File: src/rtl/polybius_stream_ctrl.sv
// polybius_stream_ctrl
// Sequential Polybius key-addition engine. A key of up to p_secret_length
// letters is loaded as grid positions, then message bytes are encrypted or
// decrypted one per cycle with a wrapping key index. Key, input and output
// sides use valid/ready handshakes; the result register is a single stage.

module polybius_stream_ctrl #(
    parameter int p_secret_length = 6
) (
    input  logic       i_w_clk,
    input  logic       i_w_rst,
    input  logic       i_w_mode,
    input  logic       i_w_key_valid,
    input  logic [7:0] i_w_key_byte,
    input  logic       i_w_key_last,
    output logic       o_r_key_ready,
    input  logic       i_w_in_valid,
    input  logic [7:0] i_w_in_byte,
    input  logic       i_w_in_last,
    output logic       o_r_in_ready,
    output logic       o_r_out_valid,
    output logic [7:0] o_r_out_byte,
    output logic       o_r_out_last,
    input  logic       i_w_out_ready,
    output logic       o_r_busy,
    output logic       o_r_key_err
);

    localparam int KW = $clog2(p_secret_length + 1);
    localparam int AW = (p_secret_length > 1) ? $clog2(p_secret_length) : 1;
    localparam logic [KW-1:0] KLEN_MAX = KW'(p_secret_length);

    localparam logic [1:0] ST_KEY   = 2'd0;
    localparam logic [1:0] ST_IDLE  = 2'd1;
    localparam logic [1:0] ST_RUN   = 2'd2;
    localparam logic [1:0] ST_DRAIN = 2'd3;

    // Grid position (row*10 + col) of a letter, lowercase folded; 0 for non-letters.
    function automatic logic [7:0] f_pos(input logic [7:0] c);
        logic [7:0] u;
        u = ((c >= 8'h61) && (c <= 8'h7A)) ? (c - 8'h20) : c;
        case (u)
            8'h44: f_pos = 8'd11; // D
            8'h41: f_pos = 8'd12; // A
            8'h4E: f_pos = 8'd13; // N
            8'h49: f_pos = 8'd14; // I
            8'h45: f_pos = 8'd15; // E
            8'h4C: f_pos = 8'd21; // L
            8'h42: f_pos = 8'd22; // B
            8'h43: f_pos = 8'd23; // C
            8'h46: f_pos = 8'd24; // F
            8'h47: f_pos = 8'd25; // G
            8'h48: f_pos = 8'd31; // H
            8'h4B: f_pos = 8'd32; // K
            8'h4D: f_pos = 8'd33; // M
            8'h4F: f_pos = 8'd34; // O
            8'h50: f_pos = 8'd35; // P
            8'h51: f_pos = 8'd41; // Q
            8'h52: f_pos = 8'd42; // R
            8'h53: f_pos = 8'd43; // S
            8'h54: f_pos = 8'd44; // T
            8'h55: f_pos = 8'd45; // U
            8'h56: f_pos = 8'd51; // V
            8'h57: f_pos = 8'd52; // W
            8'h58: f_pos = 8'd53; // X
            8'h59: f_pos = 8'd54; // Y
            8'h5A: f_pos = 8'd55; // Z
            default: f_pos = 8'd0;
        endcase
    endfunction

    // Uppercase letter at a valid grid position; other values pass through unchanged.
    function automatic logic [7:0] f_cell(input logic [7:0] t);
        case (t)
            8'd11: f_cell = 8'h44;
            8'd12: f_cell = 8'h41;
            8'd13: f_cell = 8'h4E;
            8'd14: f_cell = 8'h49;
            8'd15: f_cell = 8'h45;
            8'd21: f_cell = 8'h4C;
            8'd22: f_cell = 8'h42;
            8'd23: f_cell = 8'h43;
            8'd24: f_cell = 8'h46;
            8'd25: f_cell = 8'h47;
            8'd31: f_cell = 8'h48;
            8'd32: f_cell = 8'h4B;
            8'd33: f_cell = 8'h4D;
            8'd34: f_cell = 8'h4F;
            8'd35: f_cell = 8'h50;
            8'd41: f_cell = 8'h51;
            8'd42: f_cell = 8'h52;
            8'd43: f_cell = 8'h53;
            8'd44: f_cell = 8'h54;
            8'd45: f_cell = 8'h55;
            8'd51: f_cell = 8'h56;
            8'd52: f_cell = 8'h57;
            8'd53: f_cell = 8'h58;
            8'd54: f_cell = 8'h59;
            8'd55: f_cell = 8'h5A;
            default: f_cell = t;
        endcase
    endfunction

    logic [1:0]    state_q, state_d;
    logic [KW-1:0] klen_q, klen_d;
    logic [KW-1:0] kidx_q, kidx_d;
    logic          mode_q, mode_d;
    logic          err_q, err_d;
    logic          out_valid_q, out_valid_d;
    logic [7:0]    out_byte_q, out_byte_d;
    logic          out_last_q, out_last_d;
    logic          busy_q, busy_d;
    logic [7:0]    key_q [p_secret_length];

    logic          key_ready_s, in_ready_s;
    logic          key_fire_s, in_fire_s, out_fire_s;
    logic          key_we_s;
    logic [AW-1:0] key_waddr_s;
    logic [7:0]    key_pos_s;
    logic [KW-1:0] cur_kidx_s, kidx_inc_s, next_kidx_s;
    logic          cur_mode_s;
    logic [7:0]    kval_s, in_pos_s, result_s;

    // Handshake readiness per state; key beats take priority over message beats in IDLE.
    always_comb begin
        key_ready_s = 1'b0;
        in_ready_s  = 1'b0;
        if (i_w_rst) begin
            key_ready_s = 1'b0;
            in_ready_s  = 1'b0;
        end else begin
            case (state_q)
                ST_KEY: begin
                    key_ready_s = 1'b1;
                end
                ST_IDLE: begin
                    key_ready_s = 1'b1;
                    in_ready_s  = !i_w_key_valid;
                end
                ST_RUN: begin
                    in_ready_s = !out_valid_q || i_w_out_ready;
                end
                default: begin
                    key_ready_s = 1'b0;
                    in_ready_s  = 1'b0;
                end
            endcase
        end
    end

    assign key_fire_s = i_w_key_valid && key_ready_s;
    assign in_fire_s  = i_w_in_valid && in_ready_s;
    assign out_fire_s = out_valid_q && i_w_out_ready;
    assign key_pos_s  = f_pos(i_w_key_byte);

    // Letter datapath: the first message byte uses key[0] and the live mode input.
    always_comb begin
        cur_kidx_s = kidx_q;
        cur_mode_s = mode_q;
        if (state_q == ST_IDLE) begin
            cur_kidx_s = {KW{1'b0}};
            cur_mode_s = i_w_mode;
        end else begin
            cur_kidx_s = kidx_q;
            cur_mode_s = mode_q;
        end
        kval_s   = key_q[cur_kidx_s[AW-1:0]];
        in_pos_s = f_pos(i_w_in_byte);
        if (cur_mode_s) begin
            if (in_pos_s != 8'd0) begin
                result_s = in_pos_s + kval_s;
            end else begin
                result_s = i_w_in_byte + kval_s;
            end
        end else begin
            result_s = f_cell(i_w_in_byte - kval_s);
        end
        kidx_inc_s = cur_kidx_s + KW'(1);
        if (kidx_inc_s >= klen_q) begin
            next_kidx_s = {KW{1'b0}};
        end else begin
            next_kidx_s = kidx_inc_s;
        end
    end

    // Controller next state: key loading, message acceptance and result register.
    always_comb begin
        state_d     = state_q;
        klen_d      = klen_q;
        kidx_d      = kidx_q;
        mode_d      = mode_q;
        err_d       = err_q;
        key_we_s    = 1'b0;
        key_waddr_s = {AW{1'b0}};
        out_valid_d = out_valid_q;
        out_byte_d  = out_byte_q;
        out_last_d  = out_last_q;
        if (out_fire_s) begin
            out_valid_d = 1'b0;
        end else begin
            out_valid_d = out_valid_q;
        end
        if (in_fire_s) begin
            out_valid_d = 1'b1;
            out_byte_d  = result_s;
            out_last_d  = i_w_in_last;
            kidx_d      = next_kidx_s;
        end else begin
            out_byte_d  = out_byte_q;
        end
        case (state_q)
            ST_KEY: begin
                if (key_fire_s) begin
                    if (klen_q < KLEN_MAX) begin
                        key_we_s    = 1'b1;
                        key_waddr_s = klen_q[AW-1:0];
                        klen_d      = klen_q + KW'(1);
                        if (key_pos_s == 8'd0) begin
                            err_d = 1'b1;
                        end else begin
                            err_d = err_q;
                        end
                    end else begin
                        err_d = 1'b1;
                    end
                    if (i_w_key_last) begin
                        state_d = ST_IDLE;
                    end else begin
                        state_d = ST_KEY;
                    end
                end else begin
                    state_d = ST_KEY;
                end
            end
            ST_IDLE: begin
                if (key_fire_s) begin
                    key_we_s    = 1'b1;
                    key_waddr_s = {AW{1'b0}};
                    klen_d      = KW'(1);
                    err_d       = (key_pos_s == 8'd0);
                    state_d     = i_w_key_last ? ST_IDLE : ST_KEY;
                end else if (in_fire_s) begin
                    mode_d  = i_w_mode;
                    state_d = i_w_in_last ? ST_DRAIN : ST_RUN;
                end else begin
                    state_d = ST_IDLE;
                end
            end
            ST_RUN: begin
                if (in_fire_s && i_w_in_last) begin
                    state_d = ST_DRAIN;
                end else begin
                    state_d = ST_RUN;
                end
            end
            ST_DRAIN: begin
                if (out_fire_s) begin
                    state_d = ST_IDLE;
                end else begin
                    state_d = ST_DRAIN;
                end
            end
            default: begin
                state_d = ST_KEY;
            end
        endcase
        busy_d = (state_d == ST_RUN) || (state_d == ST_DRAIN) || out_valid_d;
    end

    // Control and result registers with synchronous reset back to key loading.
    always_ff @(posedge i_w_clk) begin
        if (i_w_rst) begin
            state_q     <= ST_KEY;
            klen_q      <= {KW{1'b0}};
            kidx_q      <= {KW{1'b0}};
            mode_q      <= 1'b0;
            err_q       <= 1'b0;
            out_valid_q <= 1'b0;
            out_byte_q  <= 8'd0;
            out_last_q  <= 1'b0;
            busy_q      <= 1'b0;
        end else begin
            state_q     <= state_d;
            klen_q      <= klen_d;
            kidx_q      <= kidx_d;
            mode_q      <= mode_d;
            err_q       <= err_d;
            out_valid_q <= out_valid_d;
            out_byte_q  <= out_byte_d;
            out_last_q  <= out_last_d;
            busy_q      <= busy_d;
        end
    end

    // Key position storage, cleared on reset so a fresh key must be loaded.
    always_ff @(posedge i_w_clk) begin
        if (i_w_rst) begin
            for (int i = 0; i < p_secret_length; i++) begin
                key_q[i] <= 8'd0;
            end
        end else if (key_we_s) begin
            key_q[key_waddr_s] <= key_pos_s;
        end else begin
            key_q <= key_q;
        end
    end

    assign o_r_key_ready = key_ready_s;
    assign o_r_in_ready  = in_ready_s;
    assign o_r_out_valid = out_valid_q;
    assign o_r_out_byte  = out_byte_q;
    assign o_r_out_last  = out_last_q;
    assign o_r_busy      = busy_q;
    assign o_r_key_err   = err_q;

endmodule

File: config.mk
export PLATFORM = ihp-sg13g2
export DESIGN_NAME = polybius_stream_ctrl
export DESIGN_NICKNAME = d
export VERILOG_FILES = /design/src/rtl/polybius_stream_ctrl.sv
export SDC_FILE = /design/constraint.sdc
export NUM_CORES = 1
export LEC_CHECK = 0
export BUFFER_PORTS_ARGS = -buffer_cell sg13g2_buf_4
export CORE_ASPECT_RATIO = 1.5
export CORE_MARGIN = 18
export CORE_UTILIZATION = 35
export DETAILED_ROUTE_END_ITERATION = 6
export SYNTH_ARGS = -nofsm -noshare
export SYNTH_HDL_FRONTEND = slang
export SYNTH_SLANG_ARGS = --single-unit
File: constraint.sdc
create_clock -name i_w_clk -period 2 [get_ports i_w_clk]
set_input_delay 0.2 -clock i_w_clk [delete_from_list [all_inputs] [get_ports i_w_clk]]
set_output_delay 0.2 -clock i_w_clk [all_outputs]
set_load 0.005 [all_outputs]
---- Yosys cells after proc, flatten, opt, wreduce, memory -nomap -nowiden ----
Index checks and enable logic that the tools add are counted.
Widths: inputs -> output; s select.
operators by class
  $add $sub $neg .......................... 7
  $lt $le $gt $ge ......................... 9
  eq/ne operators ......................... 84
  muxes and demuxes ....................... 46
  bitwise gates (word level) .............. 3
  reduce and logical (&&, ||, !) cells .... 20
operators with widths
  kind                 count
  $eq 8x7->1 const B   50
  $pmux 6 s25          2
  $pmux 8 s25          1
  $eq 8x6->1 const B   14
  $mux 8               7
  $bwmux 48            1
  $eq 8x5->1 const B   6
  $eq 8x4->1 const B   5
  $bmux 8 s3           1
  $demux 8 s3          1
  $mux 3               8
  $add 8x8->8          2
  $ge 8x7->1 const B   2
  $le 8x7->1 const B   2
  $mux 1               16
  $sub 8x6->8 const B  2
  $eq 2x2->1 const B   4
  $ge 4x4->1 const B   2
  $logic_not 8->1      1
  $mux 2               4
  $not 3->4            2
  $pmux 2 s4           1
  $reduce_and 4->1     2
  $reduce_bool 8->1    1
  18 further kinds     32
word-level totals
  bits in registers ....................... 69
  output and inout port bits .............. 14
  logic and storage cells ................. 184

---- Depth between registers and ports, before layout ----
Gate-level depths: netlist of the first run.
  word-level depth ........................ 13
  gate-level depth with buffers ........... 20
  gate-level depth less buffers ........... 13

---- Worst setup path after synthesis of the first run ----
OpenSTA, ideal clock, no wires.
  path kind ............................... register to register
  start ................................... register state_q[1]
  end ..................................... register out_byte_q[2] (netlist: o_r_out_byte[2])
  library setup time ...................... 0.125 ns
  arrival ................................. 2.126 ns
  required time ........................... 1.875 ns
  path slack .............................. -0.252 ns
  stages on the path, launching flop included .. 20
  path buffers ............................ 6
  clock period less this slack ............ 2.252 ns
  cells stage by stage .................... dfrbpq_1 > buf_16 > nand2b_2 > buf_8 > and4_1 > o21ai_1 > buf_2 > a221oi_1 > or3_1 > buf_1 > nand2_1 > and3_1 > buf_4 > nor4_2 > nor4_2 > o21ai_1 > a221oi_1 > buf_2 > a221oi_1 > nor3_2
between the ends
  cells in the longest elaborated chain, start to end .. 10
  elaborated cells on any way between the ends .. 42
RTL lines
  item                                        RTL line  source
  start, declared                             104       logic [1:0] state_q, state_d;
  start signal, assigned                      283       state_q <= state_d;
  $eq 2x1->1                                  132, 160
  $mux 3                                      160       if (state_q == ST_IDLE) begin
  $not 3->4 (implied by the code)             167       kval_s = key_q[cur_kidx_s[AW-1:0]];
  $bmux 8 s3                                  167
  $mux 8 (implied by the code) (2 in series)  167
  $sub 8x8->8                                 176       result_s = f_cell(i_w_in_byte - kval_s);
  $eq 8x6->1 (tied with other cells)          74        case (t)
  $pmux 8 s25                                 74
  $mux 8                                      169       if (cur_mode_s) begin
  end signal, assigned                        289       out_byte_q <= out_byte_d;
  end, declared                               110       logic [7:0] out_byte_q, out_byte_d;
Parallel ways exist; a longest one is shown, timed or not. The select of a mux whose other input is x is not followed.
A chain may end at the register's enable or synchronous reset.

---- Worst setup path after layout of the first run ----
  start ................................... register kidx_q[0]
  end ..................................... register out_byte_q[3] (netlist: o_r_out_byte[3])
between the ends
  cells in the longest elaborated chain, start to end .. 9
  elaborated cells on any way between the ends .. 36
RTL lines
  item                                          RTL line  source
  start, declared                               106       logic [KW-1:0] kidx_q, kidx_d;
  start signal, assigned                        275       kidx_q <= {KW{1'b0}};
  start signal, assigned                        285       kidx_q <= kidx_d;
  $mux 3 *                                      160
  $not 3->4 (implied by the code) *             167
  $bmux 8 s3 *                                  167
  $mux 8 (implied by the code) * (2 in series)  167
  $sub 8x8->8                                   176
  $eq 8x6->1 (tied with other cells)            74
  $pmux 8 s25                                   74
  $mux 8 *                                      169
Every way passes the cells marked *; elsewhere a longest branch is shown, timed or not. The select of a mux whose other input is x is not followed.

==> impl_metrics.ini, run 1 <==
[power]
p_leak_nw = 1020
cellPowerDensity_mw_per_mm2 = 313
vdd_drop_max_mv = 22.6

[synth]
synth_top_cells_by_area = dfrbpq_1 (27%), nor2_1 (7.7%), a21oi_1 (6.4%)
synth_top_area_share_pct = 27.4
synth.cell_area_mm2 = 0.0102
synth_area_leader_cell = dfrbpq_1
yosys.cell_count.top_type = nor2_1
synth-seq-cells = 57
synthFlopType = dfrbpq_1
synth_cell_types = 39
yosys_warnings = 1
postSynthCellCount = 821
ys_seq_area_share_pct = 27.4
avgSynthCellArea_um2 = 12.4
synth_common_cells = nor2_1 (108), nand2_1 (83), a21oi_1 (72)

[global_route]
grt_max_degree = 17
grt_pass1_vias = 6279
track_usage_pct = 7.97
antenna_found_initial = 0
overflow = 0
grt_pass1_wl_mm = 39.7

[setup_path]
worst_setup_path_start_kind = register
worst_setup_path_end_kind = register
critPathArrivalTime_ps = 2560
cpPeakStageDelay_ps = 240
path_class = reg -> reg
cp_common_cell = buf_1
path_cells = buf_8, buf_8, mux2_1, a22oi_1, buf_1, a22oi_1, buf_1, nand2_2, buf_1, buf_1, nand4_1, nand4_1, and4_1, o21ai_1, a221oi_1, buf_2, nand2_2, a221oi_1
crit_fanout = 7
cpMaxStageDelayCell = a221oi_1
cp_data_required_time_ps = 2160

[timing]
skew_ps = 12.9
drv_fanout = 1
layout_setup_ws_ps = -406
setup_viol = 8
fin_setup_tns_ps = -2720
post-route-period-util_pct = 120
worst_pin_slew_ps = 402
rsz0062_at_grt = yes
fmax_ghz = 0.416
maxSlewViolCount = 0
slew_headroom_pct = 84.0
hold_viol = 0
fin_crit_ps = 2410

[route]
drc = 0
avgRoutedWirePerCell_um = 22.4
dr.pass1.iters = 5
dr_wl_metal4_mm = 2.70
metal2_length_mm = 14.5
vias_per_cell = 6.04
drt-initial-drc-count = 488
drt-total-wl_mm = 25.3
ant_nets = 0
metal3WireLength_mm = 8.05
vias = 6826

[placed_design]
gp_congestion = 0.585
hpwl_mm = 20.3
port_buffers = 37
dp_slack_ps = -480
place_inst = 1063

[flow_run]
cap_violations = 0

[cts]
postCtsHoldBufs = 0
cts_buffers = 17
insertion_delay_ps = 300
clkTransAtPathRegs_ps = 30
cts_tree = built
htreeDepth = 4
clk_path_buf_depth = 2
clockRootBuffer = buf_8
clock-sinks = 57

[layout]
syn2layout_area_growth_pct = 32.2
antenna_cells = 0
nFillCells = 1829
layout.nets = 1141
fin_cells = 1130
drive_above_1_share_pct = 13.0

[die]
start_util_pct = 35.3
nWellTaps = 0
core_area_mm2 = 0.0288
die_area_mm2 = 0.0429
die_x_um = 175
rows = 55
die_h_um = 245
ios = 38

[min_path]
hp-class = in -> reg

[run_status]
violations = fanout limit, setup timing
outcome = finished, violations left
==> through the flow <==
| step | hold slack, ps | utilization (%) | area, um2 | power [W] |
|---|---|---|---|---|
| 2_1_floorplan | 273 | - | 10600 | 0.00214 |
| 3_3_place_gp | 287 | 42.1 | 12200 | 0.00240 |
| 3_5_place_dp | 290 | 42.1 | 12200 | 0.00241 |
| 4_1_cts | 44.7 | 46.2 | 13300 | 0.00420 |
| 5_1_grt | 50.5 | 46.7 | 13500 | 0.00438 |
| 6_report | 64.3 | 46.7 | 13500 | 0.00421 |
==> power by group <==
group,switching (W),internal (W)
sequential,0.0000103,0.00158
combinational,0.000493,0.000407
clock,0.000473,0.00125
total,0.000976,0.00323
==> flip-flops by register name (all words and copies together), names as in the netlist <==
signal,count
key_q,36
o_r_out_byte,8
kidx_q,3
klen_q,3
state_q,2
mode_q,1
o_r_busy,1
o_r_key_err,1
o_r_out_last,1
o_r_out_valid,1
==> layout by cell type (no fill, tap or decap), types with 31 or more instances in the layout <==
cell type / instances
a21oi_1: 66
a22oi_1: 33
buf_1: 234
buf_2: 32
buf_4: 41
dfrbpq_1: 53
nand2_1: 81
nand3_1: 31
nor2_1: 105
nor3_1: 47
o21ai_1: 56
tiehi: 57
==> metal layers <==
layer / global-route usage, % / up-vias / share of wire [%]
Metal5: 0 / - / 0.044
Metal4: 0.894 / 6 / 11
Metal2: 24.2 / 3010 / 57
Metal3: 8.67 / 341 / 32
Metal1: - / 3469 / -
==> final cells by class <==
class | count | area (um2) | area share (%)
inverters | 23 | 125 | 0.930
clock buffers | 25 | 807 | 5.99
clock inverters | 7 | 38.1 | 0.283
tie cells | 57 | 414 | 3.07
multi-input cells | 650 | 6480 | 48.1
repair buffers | 311 | 2810 | 20.9
flip-flops and latches | 57 | 2800 | 20.8
==> worst max-delay path: cells and delay by family (launching register included) <==
kind,cells,cell delay (ps)
AOI/OAI and AO/OA,5,760
buffers and inverters,7,700
and+or+nand+nor,5,440
DFF,1,200
muxes,1,170
==> timing repair <==
item,CTS,global route
gates cloned,0,0
resized for setup,33,15
pin swaps,41,25
setup endpoints to repair,8,8
setup buffers,24,13
==> logic make-up after synthesis <==
logic type | Yosys count | share of synthesized area, %
DFF | 57 | 27.4
muxes | 19 | 3.39
other | 1 | 0.0713
xor gates and xnor gates | 31 | 4.42
AOI/OAI and AO/OA | 196 | 19.8
buffers and inverters | 113 | 9.96
and+or+nand+nor | 404 | 35.0
==> final timing paths <==
kind	start	endpoint	slack, ps	cells past startpoint
max reg2reg	kidx_q[0]	o_r_out_byte[3]	-410	18
min	i_w_rst	klen_q[2]	60	2
min reg2reg	key_q[27]	key_q[27]	290	2
max	kidx_q[0]	o_r_out_byte[3]	-410	18
Power figures use the tool's default switching activity.
==> run 2: changes to the inputs <==
Settings changed: SETUP_SLACK_MARGIN set to 0.15.
==> impl_metrics.ini, run 2 (same netlist as run 1, synthesis figures left out) <==
[placed_design]
gp_congestion = 0.567
hpwl_mm = 20.4
dp_slack_ps = -362
place_inst = 1077
port_buffers = 37

[cts]
clk_path_buf_depth = 2
htreeDepth = 4
clockRootBuffer = buf_8
insertion_delay_ps = 300
postCtsHoldBufs = 0
cts_tree = built
cts_buffers = 17
clkTransAtPathRegs_ps = 30
clock-sinks = 57

[route]
drc = 0
ant_nets = 0
drt-total-wl_mm = 25.3
dr.pass1.iters = 5
avgRoutedWirePerCell_um = 22.2
vias_per_cell = 6.09
drt-initial-drc-count = 567
vias = 6951

[die]
ios = 38
rows = 55
die_h_um = 245
core_area_mm2 = 0.0288
nWellTaps = 0
die_area_mm2 = 0.0429
start_util_pct = 35.3
die_x_um = 175

[setup_path]
crit_family = compound AO/OA/AOI/OAI gates
cpPeakStageDelay_ps = 200
worst_setup_path_start_kind = register
cp_data_required_time_ps = 2160
cpMaxStageDelayCell = dfrbpq_2
r2r_start = kidx_q[0]
cp-endpoint = o_r_out_byte[3]
ff2ff_path_depth = 18
worst-path-stages = 18
critPathBufInv = 6
critPathArrivalTime_ps = 2540
path_cells = buf_8, buf_8, mux2_1, buf_1, a221oi_1, a22oi_1, buf_2, buf_2, and2_1, a21oi_1, and3_2, nor4_2, nor4_2, o21ai_1, a221oi_1, buf_2, nand2_2, a221oi_1
r2r_setup_slack_ps = -380
worst_setup_path_end_kind = register
crit_start = kidx_q[0]
r2r_end = o_r_out_byte[3]
crit_fanout = 6
path_class = reg -> reg

[layout]
layout.nets = 1153
largest_register_ffs = 36
final_util_pct = 47.1
mostFrequentLayoutCells = buf_1 (239), nor2_1 (106), nand2_1 (79)
antenna_cells = 0
drive_above_1_share_pct = 13.5
syn2layout_area_growth_pct = 33.4
fin_cells = 1142
layout_commonest_cell = buf_1
regMostFlops = key_q

[timing]
hold_ws_ps = 64.3
layout_setup_ws_ps = -384
rsz0062_at_grt = yes
slew_headroom_pct = 80.6
worst_pin_slew_ps = 487
setup_viol = 8
fin_crit_ps = 2380
drv_fanout = 1
skew_ps = 11.4
maxSlewViolCount = 0
hold_viol = 0
post-route-period-util_pct = 119
fmax_ghz = 0.419

[global_route]
grt_use_metal3_pct = 8.82
overflow = 0
grt_pass1_vias = 6222
use_metal4_pct = 0.707
grt_pass1_wl_mm = 39.9
grt_use_metal2_pct = 24.1
grt-busiest-layer = Metal2
antenna_found_initial = 0
track_usage_pct = 7.93
grt_max_degree = 17

[power]
finalPower_w = 0.00421
cellPowerDensity_mw_per_mm2 = 310
vdd_drop_max_mv = 16.0
p_leak_nw = 1020

[run_status]
outcome = finished, violations left
violations = fanout limit, setup timing

[flow_run]
cap_violations = 0

[min_path]
hp-class = in -> reg
==> run 2: how the worst min path moves through the flow <==
stage | start | endpoint | slack, ps | depth (start not counted)
final | i_w_rst | klen_q[2] | 60 | 2
after global routing | i_w_rst | klen_q[2] | 30 | 2
after CTS | i_w_rst | klen_q[2] | 50 | 2
after detailed placement | key_q[28] | key_q[28] | 290 | 2
after global placement | key_q[27] | key_q[27] | 280 | 2
after floorplan | key_q[24] | key_q[24] | 270 | 2
==> run 2: power by group <==
group | internal (W) | switching, W
clock | 0.00125 | 0.000467
sequential | 0.00158 | 0.0000117
combinational | 0.000399 | 0.000501
==> run 2: layer usage <==
metal   up-vias  wire [um]
Metal5        -         10
Metal3      343       8090
Metal1     3473          -
Metal4        2       2790
Metal2     3133      14400
==> run 2: timing repair <==
item,4_1_cts,5_1_grt
pin swaps,35,33
setup buffers,19,14
resized for setup,26,16
endpoints found under the setup margin,8,8
==> run 2: cell type report <==
cell class	instances	area [um2]
fill	1808	15300
multi-input combinational	650	6490
timing repair buffer	323	2910
sequential	57	2800
clock buffer	25	807
tie	57	414
inverter	23	127
clock inverter	7	38.1
==> run 2: stage by stage <==
step / setup TNS, ps / instance area [um2]
floorplan: -956 / 10600
global placement: -2070 / 12300
detailed placement: -2370 / 12300
CTS: -2070 / 13400
global route: -3830 / 13600
finish: -2660 / 13600
